The PDK used here is IHP SG13G2 with a modified .lib file: the timing, capacitance and power values were changed, while the .lef, .gds and wire RC files are unchanged. All results below are for the modified .lib, and differ from what the original PDK gives.

<file path="src/rtl/arm_pkg.sv">
// Shared types and constants for the data-memory SRAM controller.
// The external SRAM is 16 bits wide, so each 32-bit word takes two half-word accesses.
package arm_pkg;

  typedef enum logic [1:0] {
    IDLE,
    LO,
    HI,
    DONE
  } sram_state_t;

  localparam int SRAM_ADDR_W = 18;
  localparam int SRAM_DATA_W = 16;
  localparam logic [31:0] DATA_BASE_DEFAULT = 32'd1024;

endpackage

</file>
<file path="src/rtl/sram_phase_timer.sv">
// Down-counter that times one SRAM half-access phase.
// Loaded with (cycles - 1) on phase entry; zero marks the last cycle of the phase.
module sram_phase_timer #(
  parameter int unsigned WIDTH = 2
) (
  input  logic             clk,
  input  logic             rst,
  input  logic             load,
  input  logic [WIDTH-1:0] load_value,
  input  logic             dec,
  output logic             zero
);

  logic [WIDTH-1:0] count;

  always_ff @(posedge clk or posedge rst) begin
    if (rst) begin
      count <= '0;
    end else if (load) begin
      count <= load_value;
    end else if (dec && (count != '0)) begin
      count <= count - 1'b1;
    end
  end

  assign zero = (count == '0);

endmodule

</file>
<file path="src/rtl/sram_controller.sv">
// MEM-stage bridge from a 32-bit load/store request to a 16-bit asynchronous SRAM.
// Each access runs IDLE -> LO -> HI -> DONE, stalling the pipeline via ready.
module sram_controller
  import arm_pkg::*;
#(
  parameter int unsigned WAIT_CYCLES = 3,
  parameter logic [31:0] DATA_BASE   = DATA_BASE_DEFAULT
) (
  input  logic                   clk,
  input  logic                   rst,
  input  logic                   wr_en,
  input  logic                   rd_en,
  input  logic [31:0]            address,
  input  logic [31:0]            wdata,
  output logic [31:0]            rdata,
  output logic                   ready,
  output logic [SRAM_ADDR_W-1:0] sram_addr,
  output logic [SRAM_DATA_W-1:0] sram_dq_out,
  output logic                   sram_dq_oe,
  input  logic [SRAM_DATA_W-1:0] sram_dq_in,
  output logic                   sram_we_n
);

  localparam int CW = $clog2(WAIT_CYCLES + 1);
  localparam logic [CW-1:0] PHASE_LOAD = CW'(WAIT_CYCLES - 1);

  sram_state_t state, state_next;

  logic                   req;
  logic                   accept;
  logic                   timer_load;
  logic                   timer_dec;
  logic                   phase_last;
  logic                   in_access;
  logic                   is_write;
  logic [SRAM_ADDR_W-2:0] word;
  logic [31:0]            wdata_hold;
  logic [31:0]            offset;
  logic                   offset_unused;

  assign req    = wr_en | rd_en;
  assign offset = address - DATA_BASE;
  // Byte-lane and high bits of the offset fall outside the 17-bit word index.
  assign offset_unused = ^{offset[31:SRAM_ADDR_W+1], offset[1:0]};

  sram_phase_timer #(
    .WIDTH (CW)
  ) u_timer (
    .clk        (clk),
    .rst        (rst),
    .load       (timer_load),
    .load_value (PHASE_LOAD),
    .dec        (timer_dec),
    .zero       (phase_last)
  );

  always_ff @(posedge clk or posedge rst) begin
    if (rst) begin
      state <= IDLE;
    end else begin
      state <= state_next;
    end
  end

  always_comb begin
    state_next = state;
    ready      = 1'b1;
    accept     = 1'b0;
    timer_load = 1'b0;
    timer_dec  = 1'b0;
    case (state)
      IDLE: begin
        if (req) begin
          accept     = 1'b1;
          ready      = 1'b0;
          timer_load = 1'b1;
          state_next = LO;
        end
      end
      LO: begin
        ready = 1'b0;
        if (phase_last) begin
          timer_load = 1'b1;
          state_next = HI;
        end else begin
          timer_dec = 1'b1;
        end
      end
      HI: begin
        ready = 1'b0;
        if (phase_last) begin
          state_next = DONE;
        end else begin
          timer_dec = 1'b1;
        end
      end
      DONE:    state_next = IDLE;
      default: state_next = IDLE;
    endcase
  end

  // Request is captured once so the pipeline may change its inputs while stalled.
  always_ff @(posedge clk or posedge rst) begin
    if (rst) begin
      is_write   <= 1'b0;
      word       <= '0;
      wdata_hold <= '0;
    end else if (accept) begin
      is_write   <= wr_en;
      word       <= offset[SRAM_ADDR_W:2];
      wdata_hold <= wdata;
    end
  end

  always_ff @(posedge clk or posedge rst) begin
    if (rst) begin
      rdata <= '0;
    end else if (!is_write && phase_last) begin
      if (state == LO) begin
        rdata[15:0] <= sram_dq_in;
      end else if (state == HI) begin
        rdata[31:16] <= sram_dq_in;
      end
    end
  end

  assign in_access = (state == LO) || (state == HI);

  always_comb begin
    sram_addr   = '0;
    sram_dq_oe  = 1'b0;
    sram_dq_out = '0;
    sram_we_n   = 1'b1;
    if (in_access) begin
      sram_addr = {word, state == HI};
      if (is_write) begin
        sram_dq_oe  = 1'b1;
        sram_dq_out = (state == HI) ? wdata_hold[31:16] : wdata_hold[15:0];
        // Release we_n one cycle early so address and data are held past the write.
        sram_we_n   = phase_last;
      end
    end
  end

endmodule

</file>
<file path="config.mk">
export PLATFORM = ihp-sg13g2
export DESIGN_NAME = sram_controller
export DESIGN_NICKNAME = d
export VERILOG_FILES = /design/src/rtl/arm_pkg.sv /design/src/rtl/sram_phase_timer.sv /design/src/rtl/sram_controller.sv
export SDC_FILE = /design/constraint.sdc
export NUM_CORES = 1
export LEC_CHECK = 0
export BUFFER_PORTS_ARGS = -buffer_cell sg13g2_buf_2
export CAP_MARGIN = 20
export CORE_UTILIZATION = 51
export CTS_BUF_LIST = sg13g2_buf_16
export CTS_CLUSTER_SIZE = 6
export DETAILED_ROUTE_END_ITERATION = 10
export HOLD_SLACK_MARGIN = 0.06
export LIB_FILES = /design/modified/sg13g2_stdcell_typ_1p20V_25C.lib
export PLACE_DENSITY_LB_ADDON = 0.15
export RECOVER_POWER = 25
export SLEW_MARGIN = 20
export SYNTH_ARGS = -nofsm -noshare
export SYNTH_HDL_FRONTEND = slang
export SYNTH_SLANG_ARGS = --single-unit
</file>
<file path="constraint.sdc">
create_clock -name clk -period 2.41 [get_ports clk]
set_input_delay 0.6025 -clock clk [delete_from_list [all_inputs] [get_ports clk]]
set_output_delay 0.6025 -clock clk [all_outputs]
set_load 0.1 [all_outputs]
</file>
<file path="ihp-sg13g2_excerpts/config.mk">
# From ihp-sg13g2/config.mk (excerpt)
# The design's config.mk overrides what is set with ?=.
export DONT_USE_CELLS += \
sg13g2_lgcp_1 \
sg13g2_sighold \
sg13g2_slgcp_1 \
sg13g2_dfrbp_2
export MIN_ROUTING_LAYER    ?= Metal2
export MAX_ROUTING_LAYER    ?= Metal5
</file>
<file path="ihp-sg13g2_excerpts/tech.lef">
# From ihp-sg13g2/lef/sg13g2_tech.lef (excerpt)
LAYER Metal1
  TYPE ROUTING ;
  DIRECTION HORIZONTAL ;
  PITCH 0.42 ;
  WIDTH 0.16 ;
END Metal1
LAYER Metal2
  TYPE ROUTING ;
  DIRECTION VERTICAL ;
  PITCH 0.48 ;
  WIDTH 0.20 ;
END Metal2
LAYER Metal3
  TYPE ROUTING ;
  DIRECTION HORIZONTAL ;
  PITCH 0.42 ;
  WIDTH 0.20 ;
END Metal3
LAYER Metal4
  TYPE ROUTING ;
  DIRECTION VERTICAL ;
  PITCH 0.48 ;
  WIDTH 0.20 ;
END Metal4
LAYER Metal5
  TYPE ROUTING ;
  DIRECTION HORIZONTAL ;
  PITCH 0.42 ;
  WIDTH 0.20 ;
END Metal5
# From ihp-sg13g2/lef/sg13g2_stdcell.lef (excerpt)
SITE CoreSite
  CLASS CORE ;
  SIZE 0.48 BY 3.78 ;
END CoreSite
</file>
<file path="ihp-sg13g2_excerpts/setRC.tcl">
# From ihp-sg13g2/setRC.tcl (excerpt)
# kohm/um and pF/um, for estimates until the routed wires are extracted.
set_layer_rc -layer Metal2 -resistance 2.53519E-03 -capacitance 1.69121E-04
set_layer_rc -layer Metal3 -resistance 1.54329E-03 -capacitance 1.82832E-04
set_layer_rc -layer Metal4 -resistance 6.31424E-04 -capacitance 1.66454E-04
set_layer_rc -layer Metal5 -resistance 6.84051E-04 -capacitance 8.57431E-05
set_wire_rc -signal -resistance 2.07259E-03 -capacitance 1.73072E-04
set_wire_rc -clock -resistance 2.48603E-03 -capacitance 1.44812E-04
</file>
<file path="ihp-sg13g2_excerpts/modified/cells.lib">
/* modified .lib: these are not the original PDK's values */
/* An excerpt, not the whole library; the values are the modified ones that the flow read. It holds,
   for a selection of cell families, the type with the most total area after synthesis of run 1.
   Some cells of the worst setup path after synthesis of run 1 are included. Some of that path's
   arcs have their delay table, with only the index points near the path's slews and loads. Further
   tables are examples, with their first few index points only. Everything else is left out. */
/* /design/modified/sg13g2_stdcell_typ_1p20V_25C.lib (modified) */
library (sg13g2_stdcell_typ_1p20V_25C) {
  delay_model : table_lookup;
  capacitive_load_unit (1,pf);
  leakage_power_unit : "1pW";
  time_unit : "1ns";
  voltage_unit : "1V";
  input_threshold_pct_fall : 50;
  input_threshold_pct_rise : 50;
  nom_voltage : 1.2;
  output_threshold_pct_fall : 50;
  output_threshold_pct_rise : 50;
  slew_lower_threshold_pct_fall : 20;
  slew_lower_threshold_pct_rise : 20;
  slew_upper_threshold_pct_fall : 80;
  slew_upper_threshold_pct_rise : 80;
  power_lut_template (POWER_7x7ds1) {
    variable_1 : input_transition_time;
    variable_2 : total_output_net_capacitance;
  }
  lu_table_template (TIMING_DELAY_7x7ds1) {
    variable_1 : input_net_transition;
    variable_2 : total_output_net_capacitance;
  }
  power_lut_template (passive_POWER_7x1ds1) {
    variable_1 : input_transition_time;
  }
  cell (sg13g2_a21oi_1) {
    area : 9.072;
    cell_leakage_power : 101.885;
    pin (Y) {
      direction : "output";
      function : "!((A1*A2)+B1)";
      max_capacitance : 0.3;
      timing () {
        related_pin : "A1";
        timing_sense : negative_unate;
        timing_type : combinational;
        cell_rise (TIMING_DELAY_7x7ds1) {
          index_1 ("0.0186, 0.0966");
          index_2 ("0.001, 0.0234, 0.039");
          values ( \
            "0.03659, 0.139388, 0.209614", \
            "0.0566653, 0.164706, 0.235263" \
          );
        }
      }
    }
    pin (A1) {
      direction : "input";
      capacitance : 0.00295364;
      rise_capacitance : 0.0029262;
      fall_capacitance : 0.00298108;
    }
    pin (A2) {
      direction : "input";
      capacitance : 0.0029885;
      rise_capacitance : 0.0030339;
      fall_capacitance : 0.0029431;
    }
    pin (B1) {
      direction : "input";
      capacitance : 0.00282072;
      rise_capacitance : 0.00288982;
      fall_capacitance : 0.00275163;
    }
  }
  cell (sg13g2_and2_1) {
    area : 9.072;
    cell_leakage_power : 137.61;
    pin (X) {
      direction : "output";
      function : "(A*B)";
      max_capacitance : 0.3;
      timing () {
        related_pin : "A";
        timing_sense : positive_unate;
        timing_type : combinational;
        cell_rise (TIMING_DELAY_7x7ds1) {
          index_1 ("0.0186, 0.0966");
          index_2 ("0.001, 0.0234, 0.039");
          values ( \
            "0.053701, 0.109416, 0.144816", \
            "0.0797746, 0.136278, 0.171616" \
          );
        }
      }
    }
    pin (A) {
      direction : "input";
      capacitance : 0.00195777;
      rise_capacitance : 0.00195916;
      fall_capacitance : 0.00195637;
    }
    pin (B) {
      direction : "input";
      capacitance : 0.00195281;
      rise_capacitance : 0.00199391;
      fall_capacitance : 0.00191171;
    }
  }
  cell (sg13g2_buf_8) {
    area : 23.5872;
    cell_leakage_power : 595.713;
    pin (X) {
      direction : "output";
      function : "A";
      max_capacitance : 2.4;
      timing () {
        related_pin : "A";
        timing_sense : positive_unate;
        timing_type : combinational;
        cell_rise (TIMING_DELAY_7x7ds1) {
          index_1 ("0.0186, 0.0966");
          index_2 ("0.001, 0.1872");
          values ( \
            "0.0424615, 0.0978204", \
            "0.0711957, 0.127448" \
          );
        }
      }
    }
    pin (A) {
      direction : "input";
      capacitance : 0.00676697;
      rise_capacitance : 0.00687999;
      fall_capacitance : 0.00665395;
    }
  }
  cell (sg13g2_dfrbpq_1) {
    area : 48.9888;
    cell_leakage_power : 367.572;
    pin (Q) {
      direction : "output";
      function : "IQ";
      max_capacitance : 0.3;
      timing () {
        related_pin : "CLK";
        timing_sense : non_unate;
        timing_type : rising_edge;
        cell_fall (TIMING_DELAY_7x7ds1) {
          index_1 ("0.0186, 0.0966");
          index_2 ("0.001, 0.0234, 0.039");
          values ( \
            "0.111085, 0.150565, 0.175486", \
            "0.138164, 0.177734, 0.202754" \
          );
        }
      }
    }
    pin (CLK) {
      direction : "input";
      capacitance : 0.00216035;
      rise_capacitance : 0.00231609;
      fall_capacitance : 0.00197865;
      internal_power () {
        rise_power (passive_POWER_7x1ds1) {
          index_1 ("0.0186, 0.0966, 0.174");
          values ( \
            "0.00950025, 0.00916803, 0.00919073" \
          );
        }
      }
    }
    pin (D) {
      direction : "input";
      capacitance : 0.0011073;
      rise_capacitance : 0.00109943;
      fall_capacitance : 0.00111518;
    }
    pin (RESET_B) {
      direction : "input";
      capacitance : 0.00396759;
      rise_capacitance : 0.00397534;
      fall_capacitance : 0.00396114;
    }
    ff (IQ,IQN) {
      clear : "RESET_B'";
      clocked_on : "CLK";
      next_state : "D";
    }
  }
  cell (sg13g2_inv_1) {
    area : 5.4432;
    pin (Y) {
      direction : "output";
      function : "!(A)";
      max_capacitance : 0.3;
      timing () {
        related_pin : "A";
        timing_sense : negative_unate;
        timing_type : combinational;
        cell_rise (TIMING_DELAY_7x7ds1) {
          index_1 ("0.0186, 0.0966");
          index_2 ("0.0648, 0.108");
          values ( \
            "0.257374, 0.411387", \
            "0.314697, 0.468848" \
          );
        }
      }
    }
    pin (A) {
      direction : "input";
      capacitance : 0.00220794;
      rise_capacitance : 0.00224778;
      fall_capacitance : 0.0021681;
    }
  }
  cell (sg13g2_inv_8) {
    area : 18.144;
    cell_leakage_power : 387.928;
    pin (Y) {
      direction : "output";
      function : "!(A)";
      max_capacitance : 2.4;
    }
    pin (A) {
      direction : "input";
      capacitance : 0.017287;
      rise_capacitance : 0.0175961;
      fall_capacitance : 0.016978;
    }
  }
  cell (sg13g2_mux2_1) {
    area : 18.144;
    cell_leakage_power : 174.901;
    pin (X) {
      direction : "output";
      function : "(!S*A0)+(S*A1)";
      max_capacitance : 0.3;
      timing () {
        related_pin : "A0";
        timing_sense : positive_unate;
        timing_type : combinational;
        cell_rise (TIMING_DELAY_7x7ds1) {
          index_1 ("0.0186, 0.0966, 0.174");
          index_2 ("0.001, 0.0234, 0.039");
          values ( \
            "0.105757, 0.200291, 0.259712", \
            "0.153296, 0.248276, 0.307826", \
            "0.185647, 0.281822, 0.341564" \
          );
        }
      }
      internal_power () {
        related_pin : "S";
        rise_power (POWER_7x7ds1) {
          index_1 ("0.0186, 0.0966, 0.174");
          index_2 ("0.001, 0.0234, 0.039");
          values ( \
            "0.00462915, 0.00482326, 0.00483728", \
            "0.00458257, 0.00476683, 0.00479662", \
            "0.00456666, 0.00471481, 0.00474623" \
          );
        }
      }
    }
    pin (A0) {
      direction : "input";
      capacitance : 0.00233566;
      rise_capacitance : 0.00237133;
      fall_capacitance : 0.00229999;
    }
    pin (A1) {
      direction : "input";
      capacitance : 0.00242307;
      rise_capacitance : 0.0024586;
      fall_capacitance : 0.00238755;
    }
    pin (S) {
      direction : "input";
      capacitance : 0.00424226;
      rise_capacitance : 0.00428114;
      fall_capacitance : 0.00420339;
    }
  }
  cell (sg13g2_nand2_1) {
    area : 7.2576;
    cell_leakage_power : 77.9958;
    pin (Y) {
      direction : "output";
      function : "!(A*B)";
      max_capacitance : 0.3;
      internal_power () {
        related_pin : "B";
        rise_power (POWER_7x7ds1) {
          index_1 ("0.0186, 0.0966, 0.174");
          index_2 ("0.001, 0.0234, 0.039");
          values ( \
            "0.000997438, 0.00107288, 0.00106026", \
            "0.000919433, 0.00100327, 0.00100593", \
            "0.000978921, 0.00097174, 0.000990714" \
          );
        }
      }
    }
    pin (A) {
      direction : "input";
      capacitance : 0.00196243;
      rise_capacitance : 0.0019908;
      fall_capacitance : 0.00193407;
    }
    pin (B) {
      direction : "input";
      capacitance : 0.00202512;
      rise_capacitance : 0.0021053;
      fall_capacitance : 0.00194494;
    }
  }
  cell (sg13g2_nand2_2) {
    area : 10.8864;
    pin (Y) {
      direction : "output";
      function : "!(A*B)";
      max_capacitance : 0.6;
      timing () {
        related_pin : "B";
        timing_sense : negative_unate;
        timing_type : combinational;
        cell_fall (TIMING_DELAY_7x7ds1) {
          index_1 ("0.0186, 0.0966, 0.174");
          index_2 ("0.001, 0.0468, 0.078");
          values ( \
            "0.026161, 0.103884, 0.155748", \
            "0.0447373, 0.132719, 0.185142", \
            "0.0551665, 0.157328, 0.212126" \
          );
        }
      }
    }
    pin (A) {
      direction : "input";
      capacitance : 0.0038023;
      rise_capacitance : 0.00386527;
      fall_capacitance : 0.00373934;
    }
    pin (B) {
      direction : "input";
      capacitance : 0.00388493;
      rise_capacitance : 0.00404757;
      fall_capacitance : 0.00372229;
    }
  }
  cell (sg13g2_nand2b_1) {
    area : 9.072;
    pin (Y) {
      direction : "output";
      function : "!(!A_N*B)";
      max_capacitance : 0.3;
      timing () {
        related_pin : "B";
        timing_sense : negative_unate;
        timing_type : combinational;
        cell_fall (TIMING_DELAY_7x7ds1) {
          index_1 ("0.3294, 0.6408");
          index_2 ("0.0648, 0.108");
          values ( \
            "0.344195, 0.485652", \
            "0.433705, 0.588288" \
          );
        }
      }
    }
    pin (A_N) {
      direction : "input";
      capacitance : 0.00152468;
      rise_capacitance : 0.00154503;
      fall_capacitance : 0.00150434;
    }
    pin (B) {
      direction : "input";
      capacitance : 0.00205725;
      rise_capacitance : 0.00213772;
      fall_capacitance : 0.00197679;
    }
  }
  cell (sg13g2_nor2_1) {
    area : 7.2576;
    cell_leakage_power : 77.1189;
    pin (Y) {
      direction : "output";
      function : "!(A+B)";
      max_capacitance : 0.3;
      timing () {
        related_pin : "A";
        timing_sense : negative_unate;
        timing_type : combinational;
        cell_rise (TIMING_DELAY_7x7ds1) {
          index_1 ("0.0186, 0.0966");
          index_2 ("0.001, 0.0234, 0.039");
          values ( \
            "0.0415284, 0.171188, 0.260069", \
            "0.0649545, 0.202, 0.29118" \
          );
        }
      }
    }
    pin (A) {
      direction : "input";
      capacitance : 0.00249336;
      rise_capacitance : 0.00246999;
      fall_capacitance : 0.00251673;
    }
    pin (B) {
      direction : "input";
      capacitance : 0.00239363;
      rise_capacitance : 0.00245407;
      fall_capacitance : 0.00233318;
    }
  }
  cell (sg13g2_o21ai_1) {
    area : 9.072;
    cell_leakage_power : 103.845;
    pin (Y) {
      direction : "output";
      function : "!((A1+A2)*B1)";
      max_capacitance : 0.3;
      timing () {
        related_pin : "A1";
        timing_sense : negative_unate;
        timing_type : combinational;
        cell_rise (TIMING_DELAY_7x7ds1) {
          index_1 ("0.0186, 0.0966, 0.174");
          index_2 ("0.001, 0.0234, 0.039");
          values ( \
            "0.0808782, 0.270589, 0.400491", \
            "0.115371, 0.309799, 0.440043", \
            "0.1378, 0.343356, 0.474077" \
          );
        }
      }
    }
    pin (A1) {
      direction : "input";
      capacitance : 0.0023938;
      rise_capacitance : 0.00245957;
      fall_capacitance : 0.00232803;
    }
    pin (A2) {
      direction : "input";
      capacitance : 0.00237183;
      rise_capacitance : 0.00250455;
      fall_capacitance : 0.0022391;
    }
    pin (B1) {
      direction : "input";
      capacitance : 0.00227884;
      rise_capacitance : 0.00234273;
      fall_capacitance : 0.00221494;
    }
  }
  cell (sg13g2_or2_1) {
    area : 9.072;
    cell_leakage_power : 120.64;
    pin (X) {
      direction : "output";
      function : "(A+B)";
      max_capacitance : 0.3;
      timing () {
        related_pin : "A";
        timing_sense : positive_unate;
        timing_type : combinational;
        cell_rise (TIMING_DELAY_7x7ds1) {
          index_1 ("0.0186, 0.0966, 0.174");
          index_2 ("0.001, 0.0234");
          values ( \
            "0.0535484, 0.116224", \
            "0.0888539, 0.152027", \
            "0.111622, 0.175621" \
          );
        }
      }
    }
    pin (A) {
      direction : "input";
      capacitance : 0.00170344;
      rise_capacitance : 0.00169692;
      fall_capacitance : 0.00170995;
    }
    pin (B) {
      direction : "input";
      capacitance : 0.00158501;
      rise_capacitance : 0.00162078;
      fall_capacitance : 0.00154924;
    }
  }
  cell (sg13g2_xnor2_1) {
    area : 14.5152;
    cell_leakage_power : 175.29;
    pin (Y) {
      direction : "output";
      function : "!(A^B)";
      max_capacitance : 0.3;
      timing () {
        related_pin : "A";
        timing_sense : non_unate;
        timing_type : combinational;
        cell_rise (TIMING_DELAY_7x7ds1) {
          index_1 ("0.0186, 0.0966, 0.174");
          index_2 ("0.001, 0.0234");
          values ( \
            "0.0620116, 0.212513", \
            "0.0934091, 0.249185", \
            "0.112914, 0.280858" \
          );
        }
      }
    }
    pin (A) {
      direction : "input";
      capacitance : 0.0053407;
      rise_capacitance : 0.00537223;
      fall_capacitance : 0.00530917;
    }
    pin (B) {
      direction : "input";
      capacitance : 0.00483389;
      rise_capacitance : 0.00485413;
      fall_capacitance : 0.00481366;
    }
  }
}
</file>
(results with the modified .lib)
# The excerpt's cells in the synthesized netlist of run 1
# synth_cells_by_type
lib_cell	count	total_area_um2
dfrbpq_1	86	4213.0
mux2_1	74	1342.7
nand2_1	36	261.3
a21oi_1	26	235.9
buf_8	9	212.3
and2_1	18	163.3
nor2_1	11	79.8
xnor2_1	4	58.1
nand2_2	2	21.8
inv_8	1	18.1
nand2b_1	2	18.1
o21ai_1	2	18.1
inv_1	3	16.3
or2_1	1	9.1
types not in the excerpt (13)	32	384.6
total	307	7052.5

# Slew, load and delay along the worst setup path after synthesis of run 1
# No wires, ideal clock.
# synth_launch
kind	register to output
launch_clk_at_ns	0.0000
# synth_arcs
lib_cell	pins	edge_in_out	input_slew_ns	fanout	output_load_pF	cell_delay_ns
dfrbpq_1	CLK -> Q	rise -> fall	0.0000	1	0.0066	0.1146
buf_8	A -> X	fall -> fall	0.0221	8	0.0215	0.0547
nand2b_1	A_N -> Y	fall -> fall	0.0181	1	0.0066	0.0676
buf_8	A -> X	fall -> fall	0.0440	8	0.0304	0.0650
inv_8	A -> Y	fall -> rise	0.0211	2	0.0086	0.0253
or2_1	A -> X	rise -> rise	0.0166	1	0.0069	0.0691
buf_8	A -> X	rise -> rise	0.0379	10	0.0241	0.0564
nand2_2	B -> Y	rise -> fall	0.0200	8	0.0207	0.0600
inv_1	A -> Y	fall -> rise	0.0580	2	0.1021	0.4195
nand2b_1	B -> Y	rise -> fall	0.5380	1	0.1000	0.5266
# synth_path_end
arrival_time_ns	1.4588
t_required_ns	1.8075
path_slack_ns	0.3487

(results with the modified .lib)
==> impl_metrics.ini, run 1 <==
[clock_network]
cts_buffers = 17
h-tree-depth = 4
tritoncts = built
postCtsSetupRepairBufs = 0
path_clk_slew_ns = 0.02
ctsRootBufferMaster = buf_16
cts.path.max_buffers = 2
insertion_delay_ns = 0.14
cts-resized-gates = 0
ctsHoldBuffers = 0
cts_num_sinks = 86

[min_path]
min_from = word[13]
hold_end = word[13]
hold_class = reg2reg
hold_depth = 2

[critical_path]
r2r_cells = 5
r2r_start = state[1]
crit_type = reg2out
worstPathMaxFanout = 8
critical_path_required_ns = 1.81
r2r_end = wdata_hold[3]
r2r_slack_ns = 1.36
cp_data_arrival_time_ns = 1.11
crit_path_end_kind = output pin
cp-start-kind = flop

[global_routing]
antenna_found_initial = 0
grt_pass1_vias = 3001
grt_max_degree = 17
grt_use_total = 0.0792
grt_pass1_wl_um = 20500
grt-ovfl-total = 0

[floorplanning]
taps = 0
die_w_um = 153
ios = 153
start_util = 0.531
core_mm2 = 0.0133
core.rowCount = 30
die_h_um = 153
die_area_mm2 = 0.0233

[route]
vias = 2701
drt_pass1_iterations = 4
wl_um = 13200
drc = 0
wire_per_inst_um = 27.0
antenna_left = 0
vias_per_cell = 5.52
drt_iter0_drc = 107

[final_layout]
syn_to_final_growth_pct = 27.6
fin_nets = 565
fillers = 632
final_core_util = 0.678
antennaDiodeCount = 0
final_layout_size_suffix_gt1_frac = 0.278

[power]
ir_drop_mv = 9.49
p_per_area_mw_per_mm2 = 766
p_leak_nw = 236
design_power_total_mw = 6.89

[synthesis]
synth_flop_cell = dfrbpq_1
ys_types = 27
netlist_top_cells_area = dfrbpq_1 60%, mux2_1 19%, nand2_1 3.7%, a21oi_1 3.3%, buf_8 3.0%
yosysSeqAreaShare = 0.597
syn_area_mm2 = 0.00705
yosys.cell_count.top_type = dfrbpq_1
postSynthAreaPerCell_um2 = 23.0
synth_common_cells = 86 x dfrbpq_1, 74 x mux2_1, 36 x nand2_1, 26 x a21oi_1, 18 x and2_1
ys_ff_latch = 86
yosysTopAreaCell = dfrbpq_1
yosys_warnings = 1
yosysTopAreaCellShare = 0.597
postSynthCellCount = 307
synth_nets = 391

[placed_design]
hpwl_um = 10600
portBuffers = 137
dp_slack_ns = 0.753
gp_congestion = 0.528

[sta]
finalHoldViolCount = 0
fin_crit_sh = 0.711
period_minus_slack_ns = 1.71
relSlewSlack = 0.867
fin_tns_setup_ns = 0
tightest_slew_ns = 0.334
fmax_mhz = 583
drv_fanout = 1
drv_slew = 0
setup_viol = 0
skew_ns = 0.00628
setup_slack_ns = 0.696
rsz0062_at_grt = false
whs_ns = 0.223

[flow_run]
maxCapViolCount = 0

[status]
violations = max-fanout violations
status = complete, but fails checks
==> state kept, by name, summed over array words and instances (netlist names) <==
signal / flops
rdata: 32
u_timer.count: 2
word: 17
is_write: 1
state: 2
wdata_hold: 32
==> layout by cell type, fill, tap and decap left out, types with 2 or more instances in the layout <==
| cell | instances |
|---|---|
| a21o_1 | 3 |
| xor2_1 | 3 |
| buf_2 | 115 |
| nor3_1 | 3 |
| xnor2_1 | 4 |
| and2_1 | 18 |
| nand2b_1 | 2 |
| nor2b_1 | 8 |
| nand2_1 | 37 |
| dfrbpq_1 | 86 |
| buf_1 | 59 |
| buf_16 | 17 |
| a21oi_1 | 26 |
| inv_1 | 13 |
| mux2_1 | 74 |
| nor2_1 | 11 |
| o21ai_1 | 2 |
==> stage by stage <==
step,instances,instance area [µm²]
2_1_floorplan,307,7050
3_3_place_gp,462,8220
3_5_place_dp,462,8220
4_1_cts,489,9040
5_1_grt,489,9000
6_report,489,9000
==> report_power, final <==
group          total (mW)  internal, mW  switching [mW]
sequential           2.72          2.51           0.207
combinational        3.18         0.547            2.63
clock               0.997         0.630           0.366
==> cells by family after synthesis <==
kind of cell	share of synthesized area
buffers and inverters	0.0538
AOI/OAI and AO/OA	0.0450
and+or+nand+nor	0.0990
muxes	0.190
xor gates and xnor gates	0.0144
DFF	0.597
==> final cells by class <==
cell class / count / area (µm²) / share of cell area
sequential: 86 / 4210 / 0.468
multi-input combinational: 198 / 2460 / 0.273
timing repair buffer: 174 / 1470 / 0.163
clock buffer: 17 / 771 / 0.0857
clock inverter: 10 / 54.4 / 0.00605
inverter: 4 / 34.5 / 0.00383
==> routing by layer <==
layer / wire [µm] / GRT usage
Metal5: 0 / 0
Metal4: 148 / 0
Metal3: 5710 / 0.119
Metal2: 7350 / 0.208
==> worst max path at each step <==
stage	cells past startpoint	startpoint	slack, ns	end
5_1_grt	7	state[0]	0.58	sram_we_n
6_report	7	state[0]	0.70	sram_we_n
2_1_floorplan	1	rst	0.23	is_write
3_5_place_dp	5	wr_en	0.75	ready
3_3_place_gp	5	wr_en	0.75	ready
4_1_cts	7	state[0]	0.68	sram_we_n
==> worst max-delay path, cell delays in order, from the launching register on <==
cell,delay (ns)
dfrbpq_1,0.18
nor2b_1,0.17
or2_1,0.15
nand2_2,0.09
buf_1,0.11
inv_1,0.08
nand2b_1,0.05
buf_2,0.15
Power figures use the tool's default switching activity.
==> run 2: changes to the inputs <==
--- a/config.mk
+++ b/config.mk
@@ -5,6 +5,7 @@
 export SDC_FILE = /design/constraint.sdc
 export NUM_CORES = 1
 export LEC_CHECK = 0
+export ABC_AREA = 1
 export BUFFER_PORTS_ARGS = -buffer_cell sg13g2_buf_2
 export CAP_MARGIN = 20
 export CORE_UTILIZATION = 51
==> constraint.sdc (replaced) <==
create_clock -name clk -period 1.7 [get_ports clk]
set_input_delay 0.425 -clock clk [delete_from_list [all_inputs] [get_ports clk]]
set_output_delay 0.425 -clock clk [all_outputs]
set_load 0.1 [all_outputs]
(results with the modified .lib)
==> impl_metrics.ini, run 2 <==
[min_path]
hold_end = word[14]
min_from = word[14]
hold_class = reg2reg
hold_depth = 2

[synthesis]
netlist_top_cells_area = dfrbpq_1 60%, mux2_1 9.3%, nand2_1 8.8%, o21ai_1 4.5%, inv_1 2.9%
synth_common_cells = 86 x dfrbpq_1, 86 x nand2_1, 37 x inv_1, 36 x mux2_1, 35 x o21ai_1
postSynthAreaPerCell_um2 = 18.4
yosysTopAreaCell = dfrbpq_1
synth_flop_cell = dfrbpq_1
yosysTopAreaCellShare = 0.597
ys_ff_latch = 86
postSynthCellCount = 384
synth_nets = 468
yosys_warnings = 1
syn_area_mm2 = 0.00706
yosysSeqAreaShare = 0.597
ys_types = 26

[final_layout]
design_area_mm2 = 0.00922
syn_to_final_growth_pct = 30.6
fillers = 632
reg_top3 = rdata x32, wdata_hold x32, word x17
final_cell_mix = 137 x buf_2, 86 x nand2_1, 86 x dfrbpq_1
antennaDiodeCount = 0
final_common_cell = buf_2
multi_input_area_mm2 = 0.00238
final_core_util = 0.694
final_layout_size_suffix_gt1_frac = 0.305
instances_no_fill = 570
fin_nets = 646
ff_latch_area_mm2 = 0.00421

[clock_network]
ctsRootBufferMaster = buf_16
ctsHoldBuffers = 0
tritoncts = built
path_clk_slew_ns = 0.02
cts.path.max_buffers = 2
insertion_delay_ns = 0.14
cts_num_sinks = 86
cts-resized-gates = 0
h-tree-depth = 4
postCtsSetupRepairBufs = 0
cts_buffers = 17

[floorplanning]
core_mm2 = 0.0133
die_area_mm2 = 0.0233
core.rowCount = 30
die_h_um = 153
ios = 153
die_w_um = 153
start_util = 0.531
taps = 0

[power]
p_clk_frac = 0.150
design_power_total_mw = 9.45
sw_frac_of_total = 0.458
p_sw_mw = 4.33
p_per_area_mw_per_mm2 = 1030
p_leak_nw = 230
seqPwrFrac = 0.403
intPower_mw = 5.12
comb_power_share = 0.448
ir_drop_mv = 22.7

[route]
antenna_left = 0
wire_per_inst_um = 23.7
drt_pass1_iterations = 4
vias = 3063
drt_iter0_drc = 131
vias_per_cell = 5.37
wl_um = 13500
drc = 0

[sta]
tightest_slew_ns = 0.173
setup_slack_ns = 0.172
finalHoldViolCount = 0
period_minus_slack_ns = 1.53
rsz0062_at_grt = false
fmax_mhz = 655
drv_slew = 0
setup_viol = 0
drv_fanout = 1
skew_ns = 0.00327
relSlewSlack = 0.931
fin_crit_sh = 0.899

[critical_path]
r2r_slack_ns = 0.53
cpMostUsedCell = nor2_2
cp-start-kind = flop
crit_chain = inv_1 -> nor2_2 -> inv_2 -> nand2_2 -> inv_8 -> nor2_2 -> inv_4 -> buf_1 -> a21oi_2 -> buf_2
crit_type = reg2out
worstPathMaxFanout = 8
crit_buf_inv = 6
r2r_start = state[0]
r2r_cells = 10
cp_data_arrival_time_ns = 1.10
max_stage_delay_ns = 0.17
crit_path_end_kind = output pin
r2r_end = rdata[24]
critical_path_required_ns = 1.27
path_delay_family = buffers and inverters
critPathSlowestCell = buf_2

[placed_design]
gp_congestion = 0.545
dp_slack_ns = 0.348
dp_cells = 543
post_dp_cell_area_mm2 = 0.00840
portBuffers = 137
hpwl_um = 10800

[global_routing]
antenna_found_initial = 0
grt_use_total = 0.0801
grt_pass1_vias = 3341
grt_pass1_wl_um = 21200
grt_max_degree = 17
grt-ovfl-total = 0

[status]
violations = max-fanout violations
status = complete, but fails checks

[flow_run]
maxCapViolCount = 0
-- run 2: kinds of logic after synthesis --
group	share of synthesized area
buf+inv	0.0666
mux	0.0925
compound gates	0.0900
simple gates	0.148
flops	0.597
xor+xnor	0.00617
-- run 2: how the worst max path moves through the flow --
stage | cells past startpoint | from | slack [ns] | end
floorplan | 8 | state[0] | -0.06 | sram_dq_out[0]
CTS | 10 | state[0] | 0.19 | sram_dq_out[5]
global placement | 10 | state[0] | 0.41 | sram_dq_out[14]
finish | 10 | state[0] | 0.17 | sram_dq_out[14]
detailed placement | 10 | state[0] | 0.35 | sram_dq_out[5]
global route | 10 | state[0] | 0.06 | sram_dq_out[11]
-- run 2: layout make-up --
cell class / count / area share
inverter: 42 / 0.0276
multi-input combinational: 236 / 0.258
clock inverter: 10 / 0.00591
sequential: 86 / 0.457
timing repair buffer: 179 / 0.168
clock buffer: 17 / 0.0837
-- run 2: worst reg2reg max path, stage by stage (launching register included) --
cell	delay (ns)
dfrbpq_1	0.12
inv_1	0.09
nand2_1	0.08
buf_1	0.13
inv_4	0.07
buf_1	0.12
nand3_1	0.12
buf_1	0.10
buf_1	0.09
buf_1	0.08
o21ai_1	0.10
-- run 2: power groups by stage --
stage	clock [mW]	combinational [mW]	sequential (mW)
after floorplan	0	2.26	5.02
after global placement	0	4.21	3.81
after detailed placement	0	4.26	3.82
after CTS	1.44	4.28	3.82
after global routing	1.52	4.51	3.89
final	1.41	4.23	3.81
-- run 2: per-layer routing --
metal / wire (µm) / GRT usage / share of wire / vias up
Metal2: 7100 / 0.196 / 0.53 / 1362
Metal1: - / - / - / 1669
Metal3: 6170 / 0.132 / 0.46 / 30
Metal4: 229 / 0 / 0.017 / 2
Metal5: 5 / 0 / 0.00037 / -
-- run 2: metrics by stage --
step	setup TNS (ns)	hold slack [ns]
2_1_floorplan	-0.382	0.186
3_3_place_gp	0	0.195
3_5_place_dp	0	0.200
4_1_cts	0	0.201
5_1_grt	0	0.209
6_report	0	0.201
==> run 3: changes to the inputs <==
--- a/config.mk
+++ b/config.mk
@@ -16,6 +16,7 @@
 export LIB_FILES = /design/modified/sg13g2_stdcell_typ_1p20V_25C.lib
 export PLACE_DENSITY_LB_ADDON = 0.15
 export RECOVER_POWER = 25
+export REMOVE_ABC_BUFFERS = 1
 export SLEW_MARGIN = 20
 export SYNTH_ARGS = -nofsm -noshare
 export SYNTH_HDL_FRONTEND = slang
(results with the modified .lib)
==> impl_metrics.ini, run 3 (synthesis gave the netlist of run 2 again) <==
[route]
vias_per_cell = 5.42
antenna_left = 0
drc = 0
wl_um = 14200
drt_pass1_iterations = 4
wire_per_inst_um = 24.9
vias = 3083
drt_iter0_drc = 177

[global_routing]
use_metal4 = 0
grt_use_metal3 = 0.120
grt_use_total = 0.0843
grt_pass1_vias = 3338
grt_pass1_wl_um = 22100
grt-ovfl-total = 0
use_metal2 = 0.232
busiest_layer = Metal2
grt_max_degree = 17
antenna_found_initial = 0

[clock_network]
h-tree-depth = 4
postCtsSetupRepairBufs = 0
path_clk_slew_ns = 0.02
cts-resized-gates = 0
cts.path.max_buffers = 2
ctsRootBufferMaster = buf_16
insertion_delay_ns = 0.14
tritoncts = built
ctsHoldBuffers = 0
cts_num_sinks = 86
cts_buffers = 17

[floorplanning]
die_area_mm2 = 0.0233
start_util = 0.531
taps = 0
ios = 153
die_h_um = 153
core_mm2 = 0.0133
core.rowCount = 30
die_w_um = 153

[sta]
fin_crit_sh = 0.906
fin_tns_setup_ns = 0
drv_slew = 0
rsz0062_at_grt = false
tightest_slew_ns = 0.337
setup_viol = 0
whs_ns = 0.205
period_minus_slack_ns = 1.54
finalHoldViolCount = 0
fmax_mhz = 649
relSlewSlack = 0.866
skew_ns = 0.00301
drv_fanout = 1

[critical_path]
crit_buf_inv = 5
cpMostUsedCell = inv_4
path_delay_family = buffers and inverters
cp-start-kind = flop
critPathSlowestCell = buf_2
worstPathMaxFanout = 7
crit_chain = inv_4 -> nand2_1 -> nand2_2 -> inv_8 -> nor2_2 -> inv_4 -> buf_1 -> a21oi_1 -> buf_2
crit_type = reg2out
crit_path_end_kind = output pin
critical_path_required_ns = 1.27
max_stage_delay_ns = 0.17
cp_data_arrival_time_ns = 1.12

[placed_design]
gp_congestion = 0.562
hpwl_um = 11300
dp_cells = 542
portBuffers = 137
post_dp_cell_area_mm2 = 0.00839

[final_layout]
final_layout_size_suffix_gt1_frac = 0.274
instances_no_fill = 569
design_area_mm2 = 0.00918
syn_to_final_growth_pct = 30.1
final_cell_mix = 118 x buf_2, 86 x nand2_1, 86 x dfrbpq_1
fin_nets = 645
final_common_cell = buf_2
antennaDiodeCount = 0
reg_top3 = rdata x32, wdata_hold x32, word x17

[min_path]
hold_class = reg2reg

[power]
ir_drop_mv = 13.6
p_per_area_mw_per_mm2 = 1030
p_leak_nw = 228

[flow_run]
maxCapViolCount = 0

[status]
violations = max-fanout violations
status = complete, but fails checks
## run 3: cell count changes in the layout (fill, tap and decap cells not counted), sizes merged
| cell | previous run | this run |
|---|---|---|
| buf | 196 | 195 |
## run 3: per-stage QoR
step                      setup slack (ns)  utilization  power, mW
after floorplan                     -0.383            -       7.24
after global placement               0.289        0.632       8.02
after detailed placement             0.268        0.632       8.10
after CTS                            0.115        0.694       9.57
after global routing                0.0173        0.691       9.91
final                                0.159        0.691       9.45
## run 3: final timing paths
kind | startpoint | end | slack (ns) | cells past startpoint
worst max-delay path | state[0] | sram_dq_out[4] | 0.16 | 9
worst min register to register | word[14] | word[14] | 0.21 | 2
max in group asynchronous | rst | wdata_hold[24] | 0.79 | 4
min in group asynchronous | rst | rdata[1] | 0.67 | 3
worst max register to register | state[0] | rdata[18] | 0.70 | 7
worst min-delay path | word[14] | word[14] | 0.21 | 2
## run 3: area by class of cell
| type | count | area [µm²] |
|---|---|---|
| clock buffer | 17 | 771 |
| clock inverter | 10 | 54.4 |
| fill | 643 | 4100 |
| inverter | 42 | 259 |
| multi-input combinational | 236 | 2380 |
| sequential | 86 | 4210 |
| timing repair buffer | 178 | 1510 |
## run 3: worst reg2reg max path: stages, from the launching register on
cell      delay (ns)
dfrbpq_1        0.13
inv_4           0.04
nand2_1         0.13
inv_4           0.07
nand3_1         0.18
buf_1           0.12
buf_1           0.10
o21ai_1         0.13
## run 3: metal layers
| metal | up-vias | wire length [µm] | share of wire |
|---|---|---|---|
| Metal3 | 42 | 5610 | 0.39 |
| Metal5 | - | 0 | 0 |
| Metal4 | 0 | 187 | 0.013 |
| Metal1 | 1670 | - | - |
| Metal2 | 1371 | 8400 | 0.59 |
## run 3: report_power, final
group          internal (mW)  switching (mW)
clock network          0.894           0.525
logic                  0.651            3.58
registers               3.55           0.259
total                   5.09            4.36
